`src/rtl/gather8x2.sv`:
```
`default_nettype none
// gather8x2: gathers WIDTH-bit words into an 8-lane frame and presents it as
// registered lanes O0..O7 with zero padding. Define GATHER8X2_LAST_EN to add I_last.
module gather8x2 #(
  parameter int WIDTH = 2
) (
  input  logic             CLK,
  input  logic             ASYNCRESETN,
  input  logic [WIDTH-1:0] I_data,
  input  logic             I_valid,
`ifdef GATHER8X2_LAST_EN
  input  logic             I_last,
`endif
  output logic             I_ready,
  output logic [WIDTH-1:0] O0,
  output logic [WIDTH-1:0] O1,
  output logic [WIDTH-1:0] O2,
  output logic [WIDTH-1:0] O3,
  output logic [WIDTH-1:0] O4,
  output logic [WIDTH-1:0] O5,
  output logic [WIDTH-1:0] O6,
  output logic [WIDTH-1:0] O7,
  output logic [3:0]       O_count,
  output logic             O_valid,
  input  logic             O_ready
);

  logic [WIDTH-1:0] fill [8];
  logic [WIDTH-1:0] lane [8];
  logic [3:0]       cnt;
  logic             full;

  logic             xfer;
  logic             accept;
  logic             close;
  logic [2:0]       base;
  logic [3:0]       cnt_next;

  assign xfer     = full && (!O_valid || O_ready);
  assign I_ready  = !full || xfer;
  assign accept   = I_valid && I_ready;
  // cnt only reaches 8 while full, so a non-full fill always fits in 3 bits.
  assign base     = xfer ? 3'd0 : cnt[2:0];
  assign cnt_next = {1'b0, base} + 4'd1;

`ifdef GATHER8X2_LAST_EN
  assign close = (cnt_next == 4'd8) || I_last;
`else
  assign close = (cnt_next == 4'd8);
`endif

  always_ff @(posedge CLK or negedge ASYNCRESETN) begin
    if (!ASYNCRESETN) begin
      cnt  <= 4'd0;
      full <= 1'b0;
      for (int i = 0; i < 8; i++) fill[i] <= '0;
    end else begin
      if (xfer) begin
        cnt  <= 4'd0;
        full <= 1'b0;
        for (int i = 0; i < 8; i++) fill[i] <= '0;
      end
      // A word accepted alongside xfer starts the next frame in lane 0.
      if (accept) begin
        fill[base] <= I_data;
        cnt        <= cnt_next;
        full       <= close;
      end
    end
  end

  always_ff @(posedge CLK or negedge ASYNCRESETN) begin
    if (!ASYNCRESETN) begin
      O_count <= 4'd0;
      O_valid <= 1'b0;
      for (int i = 0; i < 8; i++) lane[i] <= '0;
    end else if (xfer) begin
      O_count <= cnt;
      O_valid <= 1'b1;
      for (int i = 0; i < 8; i++) lane[i] <= (4'(i) < cnt) ? fill[i] : '0;
    end else if (O_ready) begin
      O_valid <= 1'b0;
    end
  end

  assign O0 = lane[0];
  assign O1 = lane[1];
  assign O2 = lane[2];
  assign O3 = lane[3];
  assign O4 = lane[4];
  assign O5 = lane[5];
  assign O6 = lane[6];
  assign O7 = lane[7];

endmodule
`default_nettype wire

```
`config.mk`:
```
export PLATFORM = asap7
export DESIGN_NAME = gather8x2
export DESIGN_NICKNAME = d
export VERILOG_FILES = /design/src/rtl/gather8x2.sv
export SDC_FILE = /design/constraint.sdc
export NUM_CORES = 1
export LEC_CHECK = 0
export BUFFER_PORTS_ARGS = -buffer_cell BUFx2_ASAP7_75t_R
export CAP_MARGIN = 20
export CORE_MARGIN = 2.5
export CORE_UTILIZATION = 40
export CORNER = WC
export CTS_CLUSTER_DIAMETER = 30
export DETAILED_ROUTE_END_ITERATION = 10
export PLACE_DENSITY_LB_ADDON = 0.3
export SLEW_MARGIN = 0
export SYNTH_ARGS = -nofsm -noshare
export SYNTH_HDL_FRONTEND = slang
export SYNTH_SLANG_ARGS = --single-unit
export TNS_END_PERCENT = 5
```
`constraint.sdc`:
```
# times in ps, capacitances in fF
create_clock -name CLK -period 440 [get_ports CLK]
set_clock_uncertainty 10 [all_clocks]
set_input_delay 66 -clock CLK [delete_from_list [all_inputs] [get_ports CLK]]
set_output_delay 66 -clock CLK [all_outputs]
set_load 1 [all_outputs]
```
==> results of run 1 <==
## metrics by stage
step / instances / utilization / setup slack (ps) / hold WS [ps]
floorplan: 224 / - / 95.5 / 27.8
global placement: 302 / 0.487 / 74.3 / 71.6
detailed placement: 302 / 0.487 / 69.2 / 70.7
CTS: 311 / 0.498 / 43.6 / 12.6
global route: 311 / 0.498 / 31.4 / 11.4
finish: 311 / 0.498 / 49.1 / 13.0
## timing repair
action | 4_1_cts | 5_1_grt
hold buffers | 1 | 0
gates resized for setup | 0 | 0
hold endpoints to repair | 23 | 0
## metal layers
layer	up-vias	routed length [µm]	GRT usage	share of wire
M7	-	0	0	0
M5	0	13	0.00972	0.026
M6	0	0	0	0
M2	982	196	0.0801	0.39
M1	682	-	-	-
M3	88	232	0.0654	0.46
M4	18	58	0.0200	0.12
## worst paths after layout
path | to | startpoint | slack (ps)
max in group asynchronous | cnt[1]$_DFFE_PN0P_ | ASYNCRESETN | 270
max | I_ready | cnt[3]$_DFFE_PN0P_ | 49
max reg2reg | fill[9]$_DFF_PN0_ | cnt[2]$_DFFE_PN0P_ | 60
min reg2reg | O_count[3]$_DFFE_PN0P_ | O_count[3]$_DFFE_PN0P_ | 71
min in group CLK | cnt[3]$_DFFE_PN0P_ | O_ready | 14
min | O3[0]$_DFFE_PN0P_ | ASYNCRESETN | 13
## cell families after synthesis
logic type                share of synthesized area
AOI/OAI and AO/OA                             0.190
DFF                                           0.558
buffers and inverters                        0.0937
and+or+nand+nor                               0.146
other                                       0.00157
xor gates and xnor gates                     0.0115
## power by group through the flow
stage | Combinational [mW] | Clock [mW] | Sequential, mW
floorplan | 0.130 | 0 | 0.169
global route | 0.167 | 0.0478 | 0.176
global placement | 0.156 | 0 | 0.176
detailed placement | 0.158 | 0 | 0.177
finish | 0.155 | 0.0444 | 0.173
CTS | 0.158 | 0.0456 | 0.173
## synth_stat cells
cell and n:
OR2x2 2, AO32x1 2, AND3x1 4, OAI21x1 13, BUFx3 3, BUFx2 9
INVx1 32, OR4x1 4, NOR2x1 2, XNOR2x2 2, OA21x2 32, DFFASRHQNx1 41
AND2x2 1, OR5x1 2, OR3x1 12, AND2x4 1, AO21x1 3, AND5x1 1
TIEHIx1 1, NAND2x1 15, BUFx6f 2
## final cells by class
class / instances / area share
repair buffers: 33 / 0.0752
tie cells: 41 / 0.0538
inverters: 32 / 0.0420
clock buffers: 7 / 0.0184
multi-input cells: 96 / 0.290
clock inverters: 1 / 0.00219
flip-flops and latches: 41 / 0.466
well taps: 60 / 0.0525
==> out/metrics.cfg, run 1 <==
[power]
seqPwrFrac=0.465
ir_drop_uv=2180
power_mw=0.372
p_comb_frac=0.416
clkPwrFrac=0.119
power.density_nw_per_um2=11200
p_sw_mw=0.120
netSwitchingFraction=0.323
intPower_mw=0.252
p_leak_nw=284

[setup_path]
cp_data_arrival_time_ps=315
cp-start-kind=flop
critPathTopFamily=flip-flops
worst_path_max_delay_cell=DFFASRHQNx1
path_class=flop to output port
path_cells=OR3x1 > BUFx2
max_stage_delay_ps=128
crit_buf_inv=1
cp_max_fo=5
ff2ff_path_depth=4
cp.depth=2
cp.required_ps=364
end_kind=output port

[die]
die_h_um=13.3
die_area_um2=178
start_util=0.416
chipWidth_um=13.3
core-area_um2=66.9
ios=28
row_count=30

[grt]
grt_overflow=0
grtUsageTotal=0.0358
grt_pass1_vias=1608
grt_max_degree=25
grt_first_pass_wirelength_um=827

[final_layout]
top_regs=fill (16), O_count (4), cnt (4)
fin_area_um2=33.3
diodes=0
largest-register=fill
final_cell_mix=41 x DFFASRHQNx1, 41 x TIEHIx1, 36 x BUFx2, 32 x INVx1, 32 x OA21x2
largest_register_ffs=16
area.growth.synth_to_final_pct=19.7
drive_gt1_frac=0.315
register_area_um2=15.5
n_fill_cell=373
multi_input_area_um2=9.65
nets=256

[routing]
wl_per_cell_um=1.61
drc_errors=0
dr.first_iter.drc_count=33
wl_um=501
first_pass_iters=4
dr_total_vias=1770
via_per_inst=5.69
drt.antenna.violating_nets=0

[synthesis]
syn_area_um2=27.8
synth_area_leader_cell=DFFASRHQNx1
ys_top_cells_by_area=DFFASRHQNx1 56%, OA21x2 12%, OAI21x1 5.4%
yosysTopAreaCellShare=0.558
syn_avg_cell_area_um2=0.151
ys_ff_latch=41
synth_cell_types=21
synth_seq_area_share=0.558
ys_warn_count=1
synthCells=184

[sta]
worst_slew_pin_slew_ps=164
drv_slew=0
fmax_mhz=2560
grt_setup_unrepaired=false
fin_crit_sh=0.888
slew-limit-headroom=0.488
setup_viol=0
setup_tns_ps=0
fin_crit_ps=391
hold_viol=0

[clock_tree]
clk_latency_ps=79
cts_tree=done
cts_max_level=2
root_buffer=BUFx2
path_clk_slew_ps=59
cts-buffers-inserted=5
cts.sinks=41
cts_buffer_depth=2
cts_setup_buffers=0

[flow_run]
drv_cap=0

[run_status]
status=finished clean

[hold_path]
worstHoldPathType=primary input to asynchronous set/reset pin

[placement]
place_area_um2=32.6
hpwl_um=376
finalWeightedCongestion=0.504
portBuffers=27

Power figures use the tool's default switching activity.
==> run 2, diff against run 1 <==
==> constraint.sdc (replaced) <==
# times in ps, capacitances in fF
create_clock -name CLK -period 310 [get_ports CLK]
set_clock_uncertainty 10 [all_clocks]
set_input_delay 15.5 -clock CLK [delete_from_list [all_inputs] [get_ports CLK]]
set_output_delay 15.5 -clock CLK [all_outputs]
set_load 1 [all_outputs]
==> run 2 against run 1 <==
  * The flow now finishes with violations (negative setup slack)
  * First-iteration DRC count rose by 110%
  * Clock power rose by 37%
  * Via count rose by 6.4%
  * Combinational power rose by 66%
  * Worst hold slack improved by 5.2 ps
  * Sequential power rose by 39%
==> out/metrics.cfg, run 2 (same netlist as run 1, synthesis figures left out) <==
[run_status]
status=finished, violations left
violations=negative setup slack

[sta]
fin_hold_ws_ps=18.2
fmax_mhz=2800
fin_crit_ps=357
worst_slew_pin_slew_ps=278
fin_crit_sh=1.15
setup_viol=40
fin_ws_ps=-47.2
hold_viol=0
grt_setup_unrepaired=true
slew-limit-headroom=0.131
setup_tns_ps=-1306
drv_slew=0

[power]
intPower_mw=0.380
p_leak_nw=361
power.density_nw_per_um2=15400
clkPwrFrac=0.109
p_sw_mw=0.179
p_comb_frac=0.459
netSwitchingFraction=0.319
seqPwrFrac=0.431
ir_drop_uv=3380

[routing]
dr.first_iter.drc_count=69
wl_per_cell_um=1.55
first_pass_iters=3
dr_total_vias=1884
via_per_inst=5.57
wl_um=524
drc_errors=0
drt.antenna.violating_nets=0

[grt]
grt_first_pass_wirelength_um=847
grt_max_degree=42
grt_overflow=0
grtUsageTotal=0.0365
grt_pass1_vias=1727

[die]
start_util=0.416
core-area_um2=66.9
row_count=30
chipWidth_um=13.3
ios=28
die_h_um=13.3
die_area_um2=178

[clock_tree]
cts.sinks=41
cts_buffer_depth=2
cts_tree=done
cts_max_level=2
path_clk_slew_ps=54
root_buffer=BUFx2
cts-buffers-inserted=5
clk_latency_ps=79

[final_layout]
multi_input_area_um2=9.91
top_regs=fill (16), O_count (4), cnt (4)
largest-register=fill
area.growth.synth_to_final_pct=30.7
diodes=0
register_area_um2=15.5
largest_register_ffs=16
final_cells=338
fin_area_um2=36.4
final_cell_mix=50 x BUFx2, 41 x DFFASRHQNx1, 41 x TIEHIx1, 32 x OA21x2, 30 x INVx1
final_common_cell=BUFx2
n_fill_cell=373
nets=284
drive_gt1_frac=0.399

[placement]
place_ws_ps=-20.3
hpwl_um=382
dp_cells=318
portBuffers=27
finalWeightedCongestion=0.500
place_area_um2=33.9

[setup_path]
cp-start-kind=flop
cp.required_ps=285
cp_data_arrival_time_ps=332
cp_max_fo=2
max_stage_delay_ps=108
worst_path_max_delay_cell=DFFASRHQNx1
crit_buf_inv=3
critPathTopFamily=flip-flops
end_kind=output port
reg2reg_slack_ps=-43
path_cells=BUFx3 > OR3x1 > BUFx3 > BUFx6f
path_class=flop to output port
cp_common_cell=BUFx3

[flow_run]
drv_cap=0

[hold_path]
worstHoldPathType=primary input to asynchronous set/reset pin

## run 2: changes by cell type in the layout (fill, tap and decap cells not counted), moves of 2 or more
cell	change
BUFx3	+7
BUFx6f	+4
INVx1	-2
BUFx12f	+2
NAND2x2	+2
BUFx2	+14
NAND2x1	-2
INVx2	+2
## run 2: power groups by stage
stage	Combinational [mW]	Clock, mW	Sequential [mW]
2_1_floorplan	0.185	0	0.240
3_3_place_gp	0.243	0	0.245
3_5_place_dp	0.246	0	0.246
4_1_cts	0.258	0.0616	0.242
5_1_grt	0.274	0.0655	0.246
6_report	0.257	0.0610	0.241
## run 2: timing repair
action	4_1_cts	5_1_grt
pin swaps	8	6
resized for setup	22	4
endpoints found under the setup margin	37	41
hold buffers	7	1
gates cloned	0	0
hold endpoints to repair	59	4
setup buffers	4	1
## run 2: worst min-delay path, stage by stage
cell and delay, ps:
BUFx2 19, BUFx2 23, BUFx2 116
## run 2: worst paths after layout
kind,from,end,depth (start not counted)
min in group CLK,I_valid,fill[11]$_DFF_PN0_,4
worst max-delay path,O_valid$_DFFE_PN0P_,I_ready,4
worst min register to register,O_count[3]$_DFFE_PN0P_,O_count[3]$_DFFE_PN0P_,1
worst max register to register,cnt[3]$_DFFE_PN0P_,fill[2]$_DFF_PN0_,6
max in group asynchronous,ASYNCRESETN,O_count[0]$_DFFE_PN0P_,3
worst min-delay path,ASYNCRESETN,O5[0]$_DFFE_PN0P_,3
## run 2: routing by layer
layer | wire, µm | share of wire | vias up | global-route usage
M1 | - | - | 737 | -
M4 | 47 | 0.090 | 18 | 0.0193
M7 | 0 | 0 | - | 0
M5 | 12 | 0.023 | 0 | 0.00859
M6 | 0 | 0 | 0 | 0
M2 | 212 | 0.40 | 1053 | 0.0801
M3 | 252 | 0.48 | 76 | 0.0699
## run 2: final cells by class
cell class / count / share of cell area
Sequential cell: 41 / 0.427
Multi-Input combinational cell: 96 / 0.272
Tap cell: 60 / 0.0481
Timing Repair Buffer: 61 / 0.147
Inverter: 32 / 0.0392
Tie cell: 41 / 0.0493
Clock buffer: 7 / 0.0168
## run 2: through the flow
| stage | util | power, mW |
|---|---|---|
| finish | 0.544 | 0.559 |
| global route | 0.544 | 0.585 |
| CTS | 0.539 | 0.562 |
| detailed placement | 0.506 | 0.491 |
| global placement | 0.506 | 0.488 |
| floorplan | - | 0.425 |
==> run 3, diff against run 2 <==
- ABC_AREA: default -> 1
==> run 3 against run 2 <==
  * The flow still finishes with violations (negative setup slack)
  * Synthesized area rose by 4.8%
  * Register-to-register slack improved by 15 ps
  * Design area is 13% higher
  * Sequential power is 8.7% lower
  * Clock-buffer cell count unchanged
  * Setup slack gained 11 ps
  * Clock power up 24%
  * Synthesized cell count up 8.7%
  * Core utilization up 5.6 points
  * First-iteration DRC count down 14%
  * Worst hold slack worse by 13 ps
  * Critical endpoint unchanged
  * Largest power group unchanged
==> out/metrics.cfg, run 3 <==
[setup_path]
cp-start-kind=flop
cp_max_fo=3
cp.required_ps=285
cp_data_arrival_time_ps=320
end_kind=output port
path_class=flop to output port

[placement]
portBuffers=27
place_ws_ps=-41.4
finalWeightedCongestion=0.510
dp_cells=345
place_area_um2=36.5
hpwl_um=393

[routing]
via_per_inst=5.32
drt-m2-wl_um=220
wl_per_cell_um=1.45
first_pass_iters=3
dr.first_iter.drc_count=59
dr_wl_m4_um=45
wl_m3_um=266
drt.antenna.violating_nets=0
wl_um=551
dr_total_vias=2018
drc_errors=0

[sta]
setup_tns_ps=-678
grt_setup_unrepaired=true
fin_crit_sh=1.12
setup_viol=37
hold_viol=0
fin_ws_ps=-36.0
fmax_mhz=2890
slew-limit-headroom=0.636
drv_slew=0
fin_crit_ps=346
worst_slew_pin_slew_ps=117

[final_layout]
final_cell_mix=62 x BUFx2, 41 x DFFASRHQNx1, 41 x TIEHIx1, 33 x INVx1, 28 x NOR2x1
diodes=0
drive_gt1_frac=0.332
nets=324
fin_area_um2=41.2
largest_register_ffs=16
final_common_cell=BUFx2
n_fill_cell=362
fin_util=0.600
top_regs=fill (16), O_count (4), cnt (4)
area.growth.synth_to_final_pct=41.3
largest-register=fill
final_cells=379

[power]
power.density_nw_per_um2=13100
p_leak_nw=450
ir_drop_uv=2920

[die]
die_area_um2=183
start_util=0.425
die_h_um=13.5
ios=28
chipWidth_um=13.5
core-area_um2=68.7
row_count=30

[run_status]
violations=negative setup slack
status=finished, violations left

[clock_tree]
cts_tree=done
clk_latency_ps=82
cts_max_level=2
cts-buffers-inserted=5
root_buffer=BUFx2
path_clk_slew_ps=58
cts_buffer_depth=2
cts.sinks=41

[synthesis]
synth_area_leader_cell=DFFASRHQNx1
yosys-top-cells-count=41 x DFFASRHQNx1, 38 x NOR2x1, 34 x INVx1
ys_ff_latch=41
synth-async-reset-ratio=1.00
syn_avg_cell_area_um2=0.146
ys_warn_count=1
ys_top_cells_by_area=DFFASRHQNx1 53%, NOR2x1 11%, OAI21x1 9.6%
synth_seq_area_share=0.533
synthCells=200
yosysMostFrequentCell=DFFASRHQNx1
synth_flop_cell=DFFASRHQNx1
syn_area_um2=29.2
synth_cell_types=20
yosysTopAreaCellShare=0.533

[grt]
grt_max_degree=25
grtUsageTotal=0.0388
grt_pass1_vias=1875
grt_first_pass_wirelength_um=919
grt_overflow=0

[flow_run]
drv_cap=0

[hold_path]
worstHoldPathType=primary input to flop

-- run 3: changes by cell type after synthesis, moves of 3 or more --
| cell | change |
|---|---|
| BUFx2 | -6 |
| OAI21x1 | +11 |
| NAND2x1 | +3 |
| OR3x1 | -8 |
| NOR2x1 | +36 |
| OR4x1 | -4 |
| OA21x2 | -32 |
| AO21x1 | +17 |
-- run 3: path summary, 6_finish.rpt --
kind	startpoint	slack, ps	cells after the start	endpoint
hold / removal	I_valid	5	6	fill[4]$_DFF_PN0_
hold reg to reg	O_count[3]$_DFFE_PN0P_	68	1	O_count[3]$_DFFE_PN0P_
setup / recovery	O_valid$_DFFE_PN0P_	-36	5	I_ready
max in group asynchronous	ASYNCRESETN	198	6	O1[1]$_DFFE_PN0P_
setup reg to reg	cnt[3]$_DFFE_PN0P_	-27	7	O3[0]$_DFFE_PN0P_
min in group asynchronous	ASYNCRESETN	28	6	O1[0]$_DFFE_PN0P_
-- run 3: cell families (layout without fill, tap and decap cells) --
logic type | Yosys count | count (layout) | share of synthesized area
AO/OA/AOI/OAI | 49 | 49 | 0.179
XOR/XNOR | 2 | 2 | 0.0110
buffers and inverters | 42 | 121 | 0.0740
flip-flops | 41 | 41 | 0.533
other | 1 | 41 | 0.00150
AND/OR/NAND/NOR | 65 | 65 | 0.202
-- run 3: layout make-up --
cell class,instances,area [µm²],area share
Sequential cell,41,15.5,0.377
Multi-Input combinational cell,116,12.2,0.296
Timing Repair Buffer,77,7.42,0.180
Tie cell,41,1.79,0.0435
Tap cell,60,1.75,0.0424
Inverter,36,1.66,0.0403
Clock buffer,7,0.773,0.0187
Clock inverter,1,0.0875,0.00212
-- run 3: metrics by stage --
step                      hold slack [ps]  total power, mW
after detailed placement             31.8            0.449
after CTS                            2.07            0.539
after global placement               31.0            0.447
after floorplan                     -22.7            0.383
after global routing                 3.67            0.565
final                                4.98            0.539
-- run 3: layer usage --
layer  track usage  vias up  share of wire
M7               0        -              0
M6               0        0              0
M5          0.0120        0          0.033
M4          0.0182       21          0.082
M3          0.0752       71           0.48
M2          0.0838     1115           0.40
M1               -      811              -
-- run 3: what timing repair did --
item                                    4_1_cts  5_1_grt
setup buffers                                 6        3
pin swaps                                     4        4
hold buffers                                 12        1
endpoints found under the hold margin        27        6
endpoints found under the setup margin       41       40
cloned                                        4        0
gates resized for setup                      29        6
-- run 3: power by group --
part / switching (mW) / leakage [nW] / internal [mW]
Combinational: 0.122 / 345 / 0.122
Clock: 0.0401 / 14.6 / 0.0355
Sequential: 0.0336 / 90.3 / 0.186
-- run 3: worst max-delay path, stage by stage, from the launching register on --
cell,delay (ps)
DFFASRHQNx1,109
BUFx3,41
NOR2x2,23
BUFx6f,29
NAND2x2,11
BUFx3,27
